File: src/rtl/uart_pkg.sv
// Shared constants and FSM encoding for the UART transmit-side FIFO.
package uart_pkg;

   localparam int UART_DATA_W      = 8;
   localparam int UART_DEPTH       = 16;
   localparam int UART_ACK_TIMEOUT = 1023;

   typedef enum logic [1:0] {
      ST_IDLE      = 2'd0,
      ST_LOAD      = 2'd1,
      ST_WAIT_BUSY = 2'd2,
      ST_WAIT_DONE = 2'd3
   } uart_state_e;

endpackage

File: src/rtl/sync_fifo.sv
// Single-clock FIFO with show-ahead read data; full/empty are decoded from count.
module sync_fifo
   import uart_pkg::*;
#(
   parameter int WIDTH = UART_DATA_W,
   parameter int DEPTH = UART_DEPTH
) (
   input  logic                   clk,
   input  logic                   reset,
   input  logic                   wr_en,
   input  logic [WIDTH-1:0]       wr_data,
   input  logic                   rd_en,
   output logic [WIDTH-1:0]       rd_data,
   output logic                   full,
   output logic                   empty,
   output logic [$clog2(DEPTH):0] count
);

   localparam int AW = $clog2(DEPTH);
   localparam logic [AW:0] FULL_CNT = (AW+1)'(DEPTH);

   logic [WIDTH-1:0] mem [DEPTH];
   logic [AW-1:0]    wr_ptr;
   logic [AW-1:0]    rd_ptr;
   logic             wr_ok;
   logic             rd_ok;

   assign full    = (count == FULL_CNT);
   assign empty   = (count == '0);
   // A write while full is dropped even if a pop happens in the same cycle.
   assign wr_ok   = wr_en && !full;
   assign rd_ok   = rd_en && !empty;
   assign rd_data = mem[rd_ptr];

   always_ff @(posedge clk or posedge reset) begin
      if (reset) begin
         wr_ptr <= '0;
         rd_ptr <= '0;
         count  <= '0;
      end else begin
         if (wr_ok) wr_ptr <= wr_ptr + 1'b1;
         if (rd_ok) rd_ptr <= rd_ptr + 1'b1;
         case ({wr_ok, rd_ok})
            2'b10:   count <= count + 1'b1;
            2'b01:   count <= count - 1'b1;
            default: count <= count;
         endcase
      end
   end

   always_ff @(posedge clk) begin
      if (wr_ok) mem[wr_ptr] <= wr_data;
   end

endmodule

File: src/rtl/uart_tx_fifo.sv
// Byte queue in front of a UART transmitter: pops one byte at a time, requests a
// transmission and gives up on a byte if the transmitter never acknowledges it.
module uart_tx_fifo
   import uart_pkg::*;
#(
   parameter int DEPTH       = UART_DEPTH,
   parameter int ACK_TIMEOUT = UART_ACK_TIMEOUT
) (
   input  logic                   clk,
   input  logic                   reset,
   input  logic [7:0]             wr_data,
   input  logic                   wr_en,
   input  logic                   tx_busy,
   input  logic                   clr_flags,
   output logic [7:0]             tx_data,
   output logic                   transmit,
   output logic                   full,
   output logic                   empty,
   output logic [$clog2(DEPTH):0] count,
   output logic                   overflow,
   output logic                   ack_timeout,
   output uart_state_e            state
);

   localparam int TW = $clog2(ACK_TIMEOUT + 1);
   localparam logic [TW-1:0] TO_LIMIT = TW'(ACK_TIMEOUT);

   // Handshake: transmit is the request and stays high with tx_data stable until
   // the transmitter answers with tx_busy=1; the byte is then owned by the UART
   // and the next pop waits for tx_busy to fall again.
   uart_state_e   state_q;
   uart_state_e   state_d;
   logic          pop;
   logic          to_event;
   logic [7:0]    fifo_head;
   logic [TW-1:0] to_cnt;

   assign state = state_q;

   sync_fifo #(
      .WIDTH (8),
      .DEPTH (DEPTH)
   ) u_fifo (
      .clk     (clk),
      .reset   (reset),
      .wr_en   (wr_en),
      .wr_data (wr_data),
      .rd_en   (pop),
      .rd_data (fifo_head),
      .full    (full),
      .empty   (empty),
      .count   (count)
   );

   always_comb begin
      state_d  = state_q;
      pop      = 1'b0;
      to_event = 1'b0;
      case (state_q)
         ST_IDLE: begin
            if (!empty && !tx_busy) state_d = ST_LOAD;
         end
         ST_LOAD: begin
            pop     = 1'b1;
            state_d = ST_WAIT_BUSY;
         end
         ST_WAIT_BUSY: begin
            if (tx_busy) begin
               state_d = ST_WAIT_DONE;
            end else if (to_cnt == TO_LIMIT) begin
               to_event = 1'b1;
               state_d  = ST_IDLE;
            end
         end
         ST_WAIT_DONE: begin
            if (!tx_busy) state_d = ST_IDLE;
         end
         default: state_d = ST_IDLE;
      endcase
   end

   always_ff @(posedge clk or posedge reset) begin
      if (reset) begin
         state_q  <= ST_IDLE;
         transmit <= 1'b0;
         tx_data  <= 8'h00;
         to_cnt   <= '0;
      end else begin
         state_q  <= state_d;
         transmit <= (state_d == ST_WAIT_BUSY);
         if (pop) tx_data <= fifo_head;
         // Counter restarts on every entry to WAIT_BUSY and stops at the limit.
         if (state_q != ST_WAIT_BUSY) begin
            to_cnt <= '0;
         end else if (to_cnt != TO_LIMIT) begin
            to_cnt <= to_cnt + 1'b1;
         end
      end
   end

   // Sticky flags: a set event in the same cycle as clr_flags wins.
   always_ff @(posedge clk or posedge reset) begin
      if (reset) begin
         overflow    <= 1'b0;
         ack_timeout <= 1'b0;
      end else begin
         if (wr_en && full)  overflow <= 1'b1;
         else if (clr_flags) overflow <= 1'b0;
         if (to_event)       ack_timeout <= 1'b1;
         else if (clr_flags) ack_timeout <= 1'b0;
      end
   end

endmodule

File: config.mk
export PLATFORM = asap7
export DESIGN_NAME = uart_tx_fifo
export DESIGN_NICKNAME = d
export VERILOG_FILES = /design/src/rtl/uart_pkg.sv /design/src/rtl/sync_fifo.sv /design/src/rtl/uart_tx_fifo.sv
export SDC_FILE = /design/constraint.sdc
export NUM_CORES = 1
export LEC_CHECK = 0
export BUFFER_PORTS_ARGS = -buffer_cell BUFx3_ASAP7_75t_R
export CAP_MARGIN = 30
export CORE_ASPECT_RATIO = 1.25
export CORE_MARGIN = 1.5
export CORE_UTILIZATION = 40
export CORNER = TC
export DETAILED_ROUTE_END_ITERATION = 10
export SLEW_MARGIN = 20
export SYNTH_ARGS = -nofsm -noshare
export SYNTH_HDL_FRONTEND = slang
export SYNTH_SLANG_ARGS = --single-unit
File: constraint.sdc
# times in ps, capacitances in fF
create_clock -name clk -period 430 [get_ports clk]
set_input_delay 43 -clock clk [delete_from_list [all_inputs] [get_ports clk]]
set_output_delay 43 -clock clk [all_outputs]
set_load 2 [all_outputs]
==> out/results.txt, run 1 <==
number of inserted diodes: 0
Worst Setup Slack post-DPL: 18.9 ps
worst flop-to-flop path startpoint: u_fifo.count[0]$_DFFE_PP0P_
drt wl/cell: 2.04 microns
worst vdd rail ir drop: 7500 uV
outcome: completed
RSZ-0062 raised after global routing: false
number of instances in the synthesized netlist: 852
sort of element at the end of the critical path: flip-flop
crit start category: flip-flop
total power consumption of the routed design: 2530 uW
number of top-level design ports: 33
Inserted Clock Buffers: 17
count of maximum capacitance violations: 0
area of the mapped netlist: 115 sq um
drt drc: 0
standard-cell rows: 69
Seq pwr share: 0.402
global-route total usage across every layer: 0.0670
global-route wire length before repair: 3.37 mm
number of pins with negative max-slew slack in the final report: 0
setup ws final: 14.4 ps
library cell occupying the most area in the post-synthesis netlist: DFFHQNx1_ASAP7_75t_R
CTS tree: done
most area-consuming cells after synthesis: DFFHQNx1_ASAP7_75t_R (33%), DFFASRHQNx1_ASAP7_75t_R (12%), NOR2x1_ASAP7_75t_R (10%)
signed area change from the synthesized netlist to the final layout: 10.0%
number of fill cells: 1,449
GRT overflow: 0
number of warning messages in the yosys log: 1
# nets final: 924
dpl hpwl: 1.42 mm
Cell Area, Placed: 119 sq um
final hold violations: 0
WL final: 2.16 mm
Combinational Power Share: 0.436
post-layout instance area: 126 sq um
Fin Clk Skew: 6.12 ps
area of the multi-input gates: 53.7 sq um
share of synthesized area occupied by flip-flops and latches: 0.444
time the final worst path needs with I/O delays and setup: 416 ps
number of antenna-violating nets in the routed design: 0
DR vias: 7,234
Hold/Removal Path Class: in -> async
#FFs+latches synth: 164
Power Density: 20,100 mW/mm^2
GP Congestion: 0.545
switching fraction of total power: 0.346
buffer count from post-CTS setup fixing: 0
Distinct cells, synth: 40
leakage: 0.0928 uW
Fin Hold WS: 8.49 ps
average vias per placed instance: 6.83
Initial Utilization: 0.408
maximum level of the CTS H-tree: 4
buffers added on ports: 32
die extent in x: 18.2 microns
FFs w/ async S/R, synth: 0.220
floorplan core area: 282 sq um
fraction of final layout cells sized beyond drive strength 1: 0.278
CP required: 500 ps
share of the synthesized area in the top cell type: 0.325
Cell Int Power: 1660 uW
Total Neg Setup Slack: 0 ps
post-CTS sizing: 0
headroom to the max-slew limit: 0.302
number of global-route vias before repair: 6,443
Max Clock Freq: 2410 MHz
share of the clock period used by the worst path after layout: 0.967
CTS root buffer: BUFx4_ASAP7_75t_R
count of hold-fix buffers inserted at cts: 14
maximum number of pins on one net before global-route repair: 75
Arrival @ worst endpoint: 486 ps
die outline area: 398 sq um
endpoints failing setup: 0
worst slew pin tran: 223 ps
area of all sequential standard cells: 51.0 sq um
launch point of the worst path: u_fifo.count[0]$_DFFE_PP0P_
CTS clk-pin slew, worst paths: 19 ps
ys flop type: DFFHQNx1_ASAP7_75t_R
highest fanout seen on the critical path: 6
starting DRC count in detailed routing: 124
average cell area after synthesis: 0.135 sq um
worst setup slack for register-to-register paths: 14 ps
path type of the worst setup path: reg -> reg
worst skew pair latency: 87 ps
Vert. Die Dim: 21.9 microns
number of detailed-routing iterations run before antenna repair: 4
clock sinks: 164
total net switching power: 877 uW
Clk network pwr share: 0.162
Bufs on Longest Clock Path: 2
-- placed cells by master (no fill, tap or decap), types with 2 or more instances in the layout --
master	count
INVx6_ASAP7_75t_R	4
XNOR2x1_ASAP7_75t_R	2
AND4x1_ASAP7_75t_R	7
AND2x2_ASAP7_75t_R	7
BUFx6f_ASAP7_75t_R	2
AOI21x1_ASAP7_75t_R	4
AND3x1_ASAP7_75t_R	8
TIEHIx1_ASAP7_75t_R	36
BUFx10_ASAP7_75t_R	17
OR3x1_ASAP7_75t_R	5
OAI21x1_ASAP7_75t_R	2
AO21x1_ASAP7_75t_R	111
BUFx2_ASAP7_75t_R	15
XOR2x2_ASAP7_75t_R	3
OA222x2_ASAP7_75t_R	16
INVx3_ASAP7_75t_R	4
AND5x2_ASAP7_75t_R	8
AO221x1_ASAP7_75t_R	9
OR2x2_ASAP7_75t_R	5
INVx1_ASAP7_75t_R	95
OA211x2_ASAP7_75t_R	20
BUFx3_ASAP7_75t_R	45
AO21x2_ASAP7_75t_R	22
DFFHQNx1_ASAP7_75t_R	128
AND4x2_ASAP7_75t_R	3
NOR2x1_ASAP7_75t_R	136
FAx1_ASAP7_75t_R	2
DFFASRHQNx1_ASAP7_75t_R	36
OR4x1_ASAP7_75t_R	4
CKINVDCx5p33_ASAP7_75t_R	3
XNOR2x2_ASAP7_75t_R	5
CKINVDCx6p67_ASAP7_75t_R	2
NAND2x1_ASAP7_75t_R	74
AO32x1_ASAP7_75t_R	3
OA21x2_ASAP7_75t_R	67
-- kinds of logic (layout without fill, tap and decap cells) --
logic type / after synthesis / in the layout / synth area share
adders and majority gates: 2 / 2 / 0.00356
xor gates and xnor gates: 10 / 10 / 0.0142
AOI/OAI and AO/OA: 255 / 255 / 0.231
DFF: 164 / 164 / 0.444
other: 1 / 36 / 0.000381
and+or+nand+nor: 263 / 263 / 0.219
buffers and inverters: 157 / 191 / 0.0880
-- final cells by class --
type / instances / area share
inverter: 98 / 0.0345
clock buffer: 19 / 0.0317
clock inverter: 12 / 0.0188
multi-input combinational: 530 / 0.425
timing repair buffer: 62 / 0.0421
tie: 36 / 0.0125
tap: 138 / 0.0319
sequential: 164 / 0.404
-- worst max-delay path: stages, from the launching register on --
cell	delay, ps
DFFASRHQNx1_ASAP7_75t_R	69
AND4x2_ASAP7_75t_R	47
NAND2x2_ASAP7_75t_R	15
INVx3_ASAP7_75t_R	9
OR3x2_ASAP7_75t_R	24
AO21x2_ASAP7_75t_R	25
INVx3_ASAP7_75t_R	13
FAx1_ASAP7_75t_R	32
INVx1_ASAP7_75t_R	21
FAx1_ASAP7_75t_R	35
INVx1_ASAP7_75t_R	18
AND4x2_ASAP7_75t_R	22
OR4x1_ASAP7_75t_R	38
XNOR2x2_ASAP7_75t_R	29
-- Yosys cell counts (6+ instances only) --
cell,instances
BUFx3_ASAP7_75t_R,6
OA222x2_ASAP7_75t_R,16
OA21x2_ASAP7_75t_R,67
AO21x1_ASAP7_75t_R,111
AO21x2_ASAP7_75t_R,22
NOR2x1_ASAP7_75t_R,136
DFFASRHQNx1_ASAP7_75t_R,36
BUFx6f_ASAP7_75t_R,16
OA211x2_ASAP7_75t_R,20
NAND2x1_ASAP7_75t_R,74
BUFx2_ASAP7_75t_R,36
AO221x1_ASAP7_75t_R,9
AND5x2_ASAP7_75t_R,8
AND4x1_ASAP7_75t_R,7
AND2x2_ASAP7_75t_R,7
DFFHQNx1_ASAP7_75t_R,128
INVx1_ASAP7_75t_R,95
AND3x1_ASAP7_75t_R,8
-- sequential cells by signal, summed over array words and instances (netlist names) --
name,count
ack_timeout,1
overflow,1
state,2
to_cnt,10
transmit,1
tx_data,8
u_fifo.count,5
u_fifo.mem,128
u_fifo.rd_ptr,4
u_fifo.wr_ptr,4
-- power by group through the flow --
stage | combinational [uW] | clock, uW | sequential (uW)
CTS | 1110 | 415 | 1020
floorplan | 989 | 0 | 1020
global route | 1160 | 428 | 1030
finish | 1100 | 410 | 1020
detailed placement | 1100 | 0 | 1040
global placement | 1100 | 0 | 1040
-- per-layer routing --
metal	share of wire	track usage	routed length, microns
M2	0.43	0.159	940
M3	0.50	0.136	1080
M4	0.049	0.0139	107
M5	0.017	0.0159	36
M6	0	0	0
M7	0	0	0
-- stage by stage --
step	util	instances
floorplan	-	887
CTS	0.448	1058
global placement	0.422	1013
finish	0.448	1059
global route	0.448	1059
detailed placement	0.422	1013
-- path summary, 6_finish.rpt --
check	to	cells past startpoint
max	u_fifo.count[3]$_DFFE_PP0P_	13
max in group asynchronous	to_cnt[8]$_DFFE_PP0P_	3
max reg2reg	u_fifo.count[3]$_DFFE_PP0P_	13
min in group clk	u_fifo.mem[12][7]$_DFFE_PP_	3
min	transmit$_DFF_PP0_	2
min reg2reg	u_fifo.count[0]$_DFFE_PP0P_	1
(Power assumes the default switching activity.)
==> inputs of run 2 (changes only) <==
==> constraint.sdc (replaced) <==
# times in ps, capacitances in fF
create_clock -name clk -period 330 [get_ports clk]
set_input_delay 33 -clock clk [delete_from_list [all_inputs] [get_ports clk]]
set_output_delay 33 -clock clk [all_outputs]
set_load 2 [all_outputs]
==> out/results.txt, run 2 (synthesis results as in run 1) <==
fraction of final layout cells sized beyond drive strength 1: 0.305
number of detailed-routing iterations run before antenna repair: 2
CP required: 394 ps
leading cell type in the layout, fill and taps excluded: NOR2x1_ASAP7_75t_R
worst slew pin tran: 124 ps
maximum level of the CTS H-tree: 4
headroom to the max-slew limit: 0.612
final hold violations: 2
outcome: complete, but fails checks
number of antenna-violating nets in the routed design: 0
number of fill cells: 1,473
global-route total usage across every layer: 0.0690
time the final worst path needs with I/O delays and setup: 382 ps
Fin Clk Skew: 5.70 ps
Cell Area, Placed: 122 sq um
Combinational Power Share: 0.445
number of top-level design ports: 33
signed area change from the synthesized netlist to the final layout: 12.6%
leakage: 0.0989 uW
share of the clock period used by the worst path after layout: 1.16
worst vdd rail ir drop: 6730 uV
maximum cell stage delay along the critical path: 59 ps
buffers added on ports: 32
crit start category: flip-flop
switching fraction of total power: 0.335
worst setup slack for register-to-register paths: -52 ps
CTS root buffer: BUFx4_ASAP7_75t_R
die extent in x: 18.2 microns
Total Neg Setup Slack: -77.8 ps
maximum number of pins on one net before global-route repair: 37
RSZ-0062 raised after global routing: true
path type of the worst setup path: reg -> reg
GRT overflow: 0
Arrival @ worst endpoint: 446 ps
top register by number of flip-flops: u_fifo.mem
floorplan core area: 282 sq um
Hold/Removal Path Class: in -> async
number of pins with negative max-slew slack in the final report: 0
worst skew pair latency: 85 ps
global-route wire length before repair: 3.49 mm
Initial Utilization: 0.408
Clk network pwr share: 0.167
average vias per placed instance: 6.66
total routed wire length on the M2 layer: 936 microns
Bufs on Longest Clock Path: 2
drt drc: 0
CTS clk-pin slew, worst paths: 16 ps
DR vias: 7,294
Seq pwr share: 0.388
sort of element at the end of the critical path: flip-flop
highest fanout seen on the critical path: 3
standard-cell rows: 69
dpl hpwl: 1.52 mm
Largest regs: u_fifo.mem: 128 flops, to_cnt: 10 flops, tx_data: 8 flops
count of maximum capacitance violations: 0
crit path cell chain: AND4x2 > NAND2x2 > INVx3 > OR3x2 > AO21x2 > INVx3 > FAx1 > INVx1 > FAx1 > INVx1 > AND4x2 > OR4x1 > XNOR2x2
Max Clock Freq: 2620 MHz
post-layout instance area: 129 sq um
M3 routed wirelength: 1.15 mm
number of inserted diodes: 0
setup ws final: -51.8 ps
clock sinks: 164
endpoints failing setup: 2
GP Congestion: 0.530
violations in the final reports: hold timing, setup timing
CTS tree: done
Inserted Clock Buffers: 17
highest-delay cell along the critical path: DFFASRHQNx1_ASAP7_75t_R
max reg flops: 128
# nets final: 959
Fin Hold WS: -1.51 ps
drt wl/cell: 2.03 microns
commonest non-fill, non-tap cells in the layout: NOR2x1_ASAP7_75t_R (136), DFFHQNx1_ASAP7_75t_R (128), AO21x1_ASAP7_75t_R (111), INVx1_ASAP7_75t_R (95)
total net switching power: 1150 uW
die outline area: 398 sq um
starting DRC count in detailed routing: 152
Power Density: 26,500 mW/mm^2
WL final: 2.22 mm
Cell Int Power: 2270 uW
number of global-route vias before repair: 6,579
Vert. Die Dim: 21.9 microns
M4 Wirelength: 101 microns
[run 2: cell count changes in the layout (fill, tap and decap cells not counted), sizes merged]
| cell | delta |
|---|---|
| CKINVDC | -4 |
| BUF | +41 |
| INV | -1 |
[run 2: layout make-up]
class	count	area, sq um	area share
timing repair buffer	97	8.59	0.0664
clock buffer	25	5.25	0.0406
tap	138	4.02	0.0311
multi-input combinational	530	53.7	0.415
sequential	164	51.0	0.394
inverter	98	4.36	0.0337
clock inverter	7	0.831	0.00643
tie	36	1.57	0.0122
[run 2: final timing paths]
| kind | start | endpoint | depth (start not counted) |
|---|---|---|---|
| hold reg to reg | ack_timeout$_DFFE_PP0P_ | ack_timeout$_DFFE_PP0P_ | 2 |
| max in group asynchronous | reset | to_cnt[3]$_DFFE_PP0P_ | 4 |
| hold / removal | reset | u_fifo.count[0]$_DFFE_PP0P_ | 4 |
| setup reg to reg | u_fifo.count[2]$_DFFE_PP0P_ | u_fifo.count[3]$_DFFE_PP0P_ | 13 |
| min in group clk | clr_flags | ack_timeout$_DFFE_PP0P_ | 5 |
| setup / recovery | u_fifo.count[2]$_DFFE_PP0P_ | u_fifo.count[3]$_DFFE_PP0P_ | 13 |
[run 2: power by group through the flow]
stage               clock network (uW)  registers [uW]  logic (uW)
global placement                     0            1350        1510
CTS                                581            1330        1520
floorplan                            0            1330        1290
detailed placement                   0            1350        1510
global route                       597            1350        1600
finish                             573            1330        1520
[run 2: routing by layer]
layer	global-route usage	up-vias	share of wire
M3	0.144	226	0.52
M2	0.159	4061	0.42
M7	0	-	0
M6	0	0	0
M4	0.0153	37	0.045
M1	-	2970	-
M5	0.0163	0	0.017
[run 2: what timing repair did]
action	4_1_cts	5_1_grt
hold endpoints to repair	169	3
pin swaps	3	2
setup buffers	3	3
endpoints found under the setup margin	2	3
hold buffers	15	2
gates resized for setup	0	0
[run 2: through the flow]
step	instances	utilization	hold WS (ps)	total power, uW	setup slack (ps)
after floorplan	887	-	40.1	2620	-86.4
after global placement	1041	0.431	59.3	2860	-42.8
after detailed placement	1041	0.431	58.6	2860	-48.4
after CTS	1090	0.458	0.196	3430	-53.4
after global routing	1095	0.459	0.428	3540	-66.5
final	1095	0.459	-1.51	3420	-51.8
[run 2: worst max-delay path: cells and delay by family (launching register included)]
family / cells / cell delay (ps)
compound gates: 1 / 21
xor+xnor: 1 / 30
fa+ha+maj: 2 / 59
buf+inv: 4 / 55
flops: 1 / 59
simple gates: 5 / 137
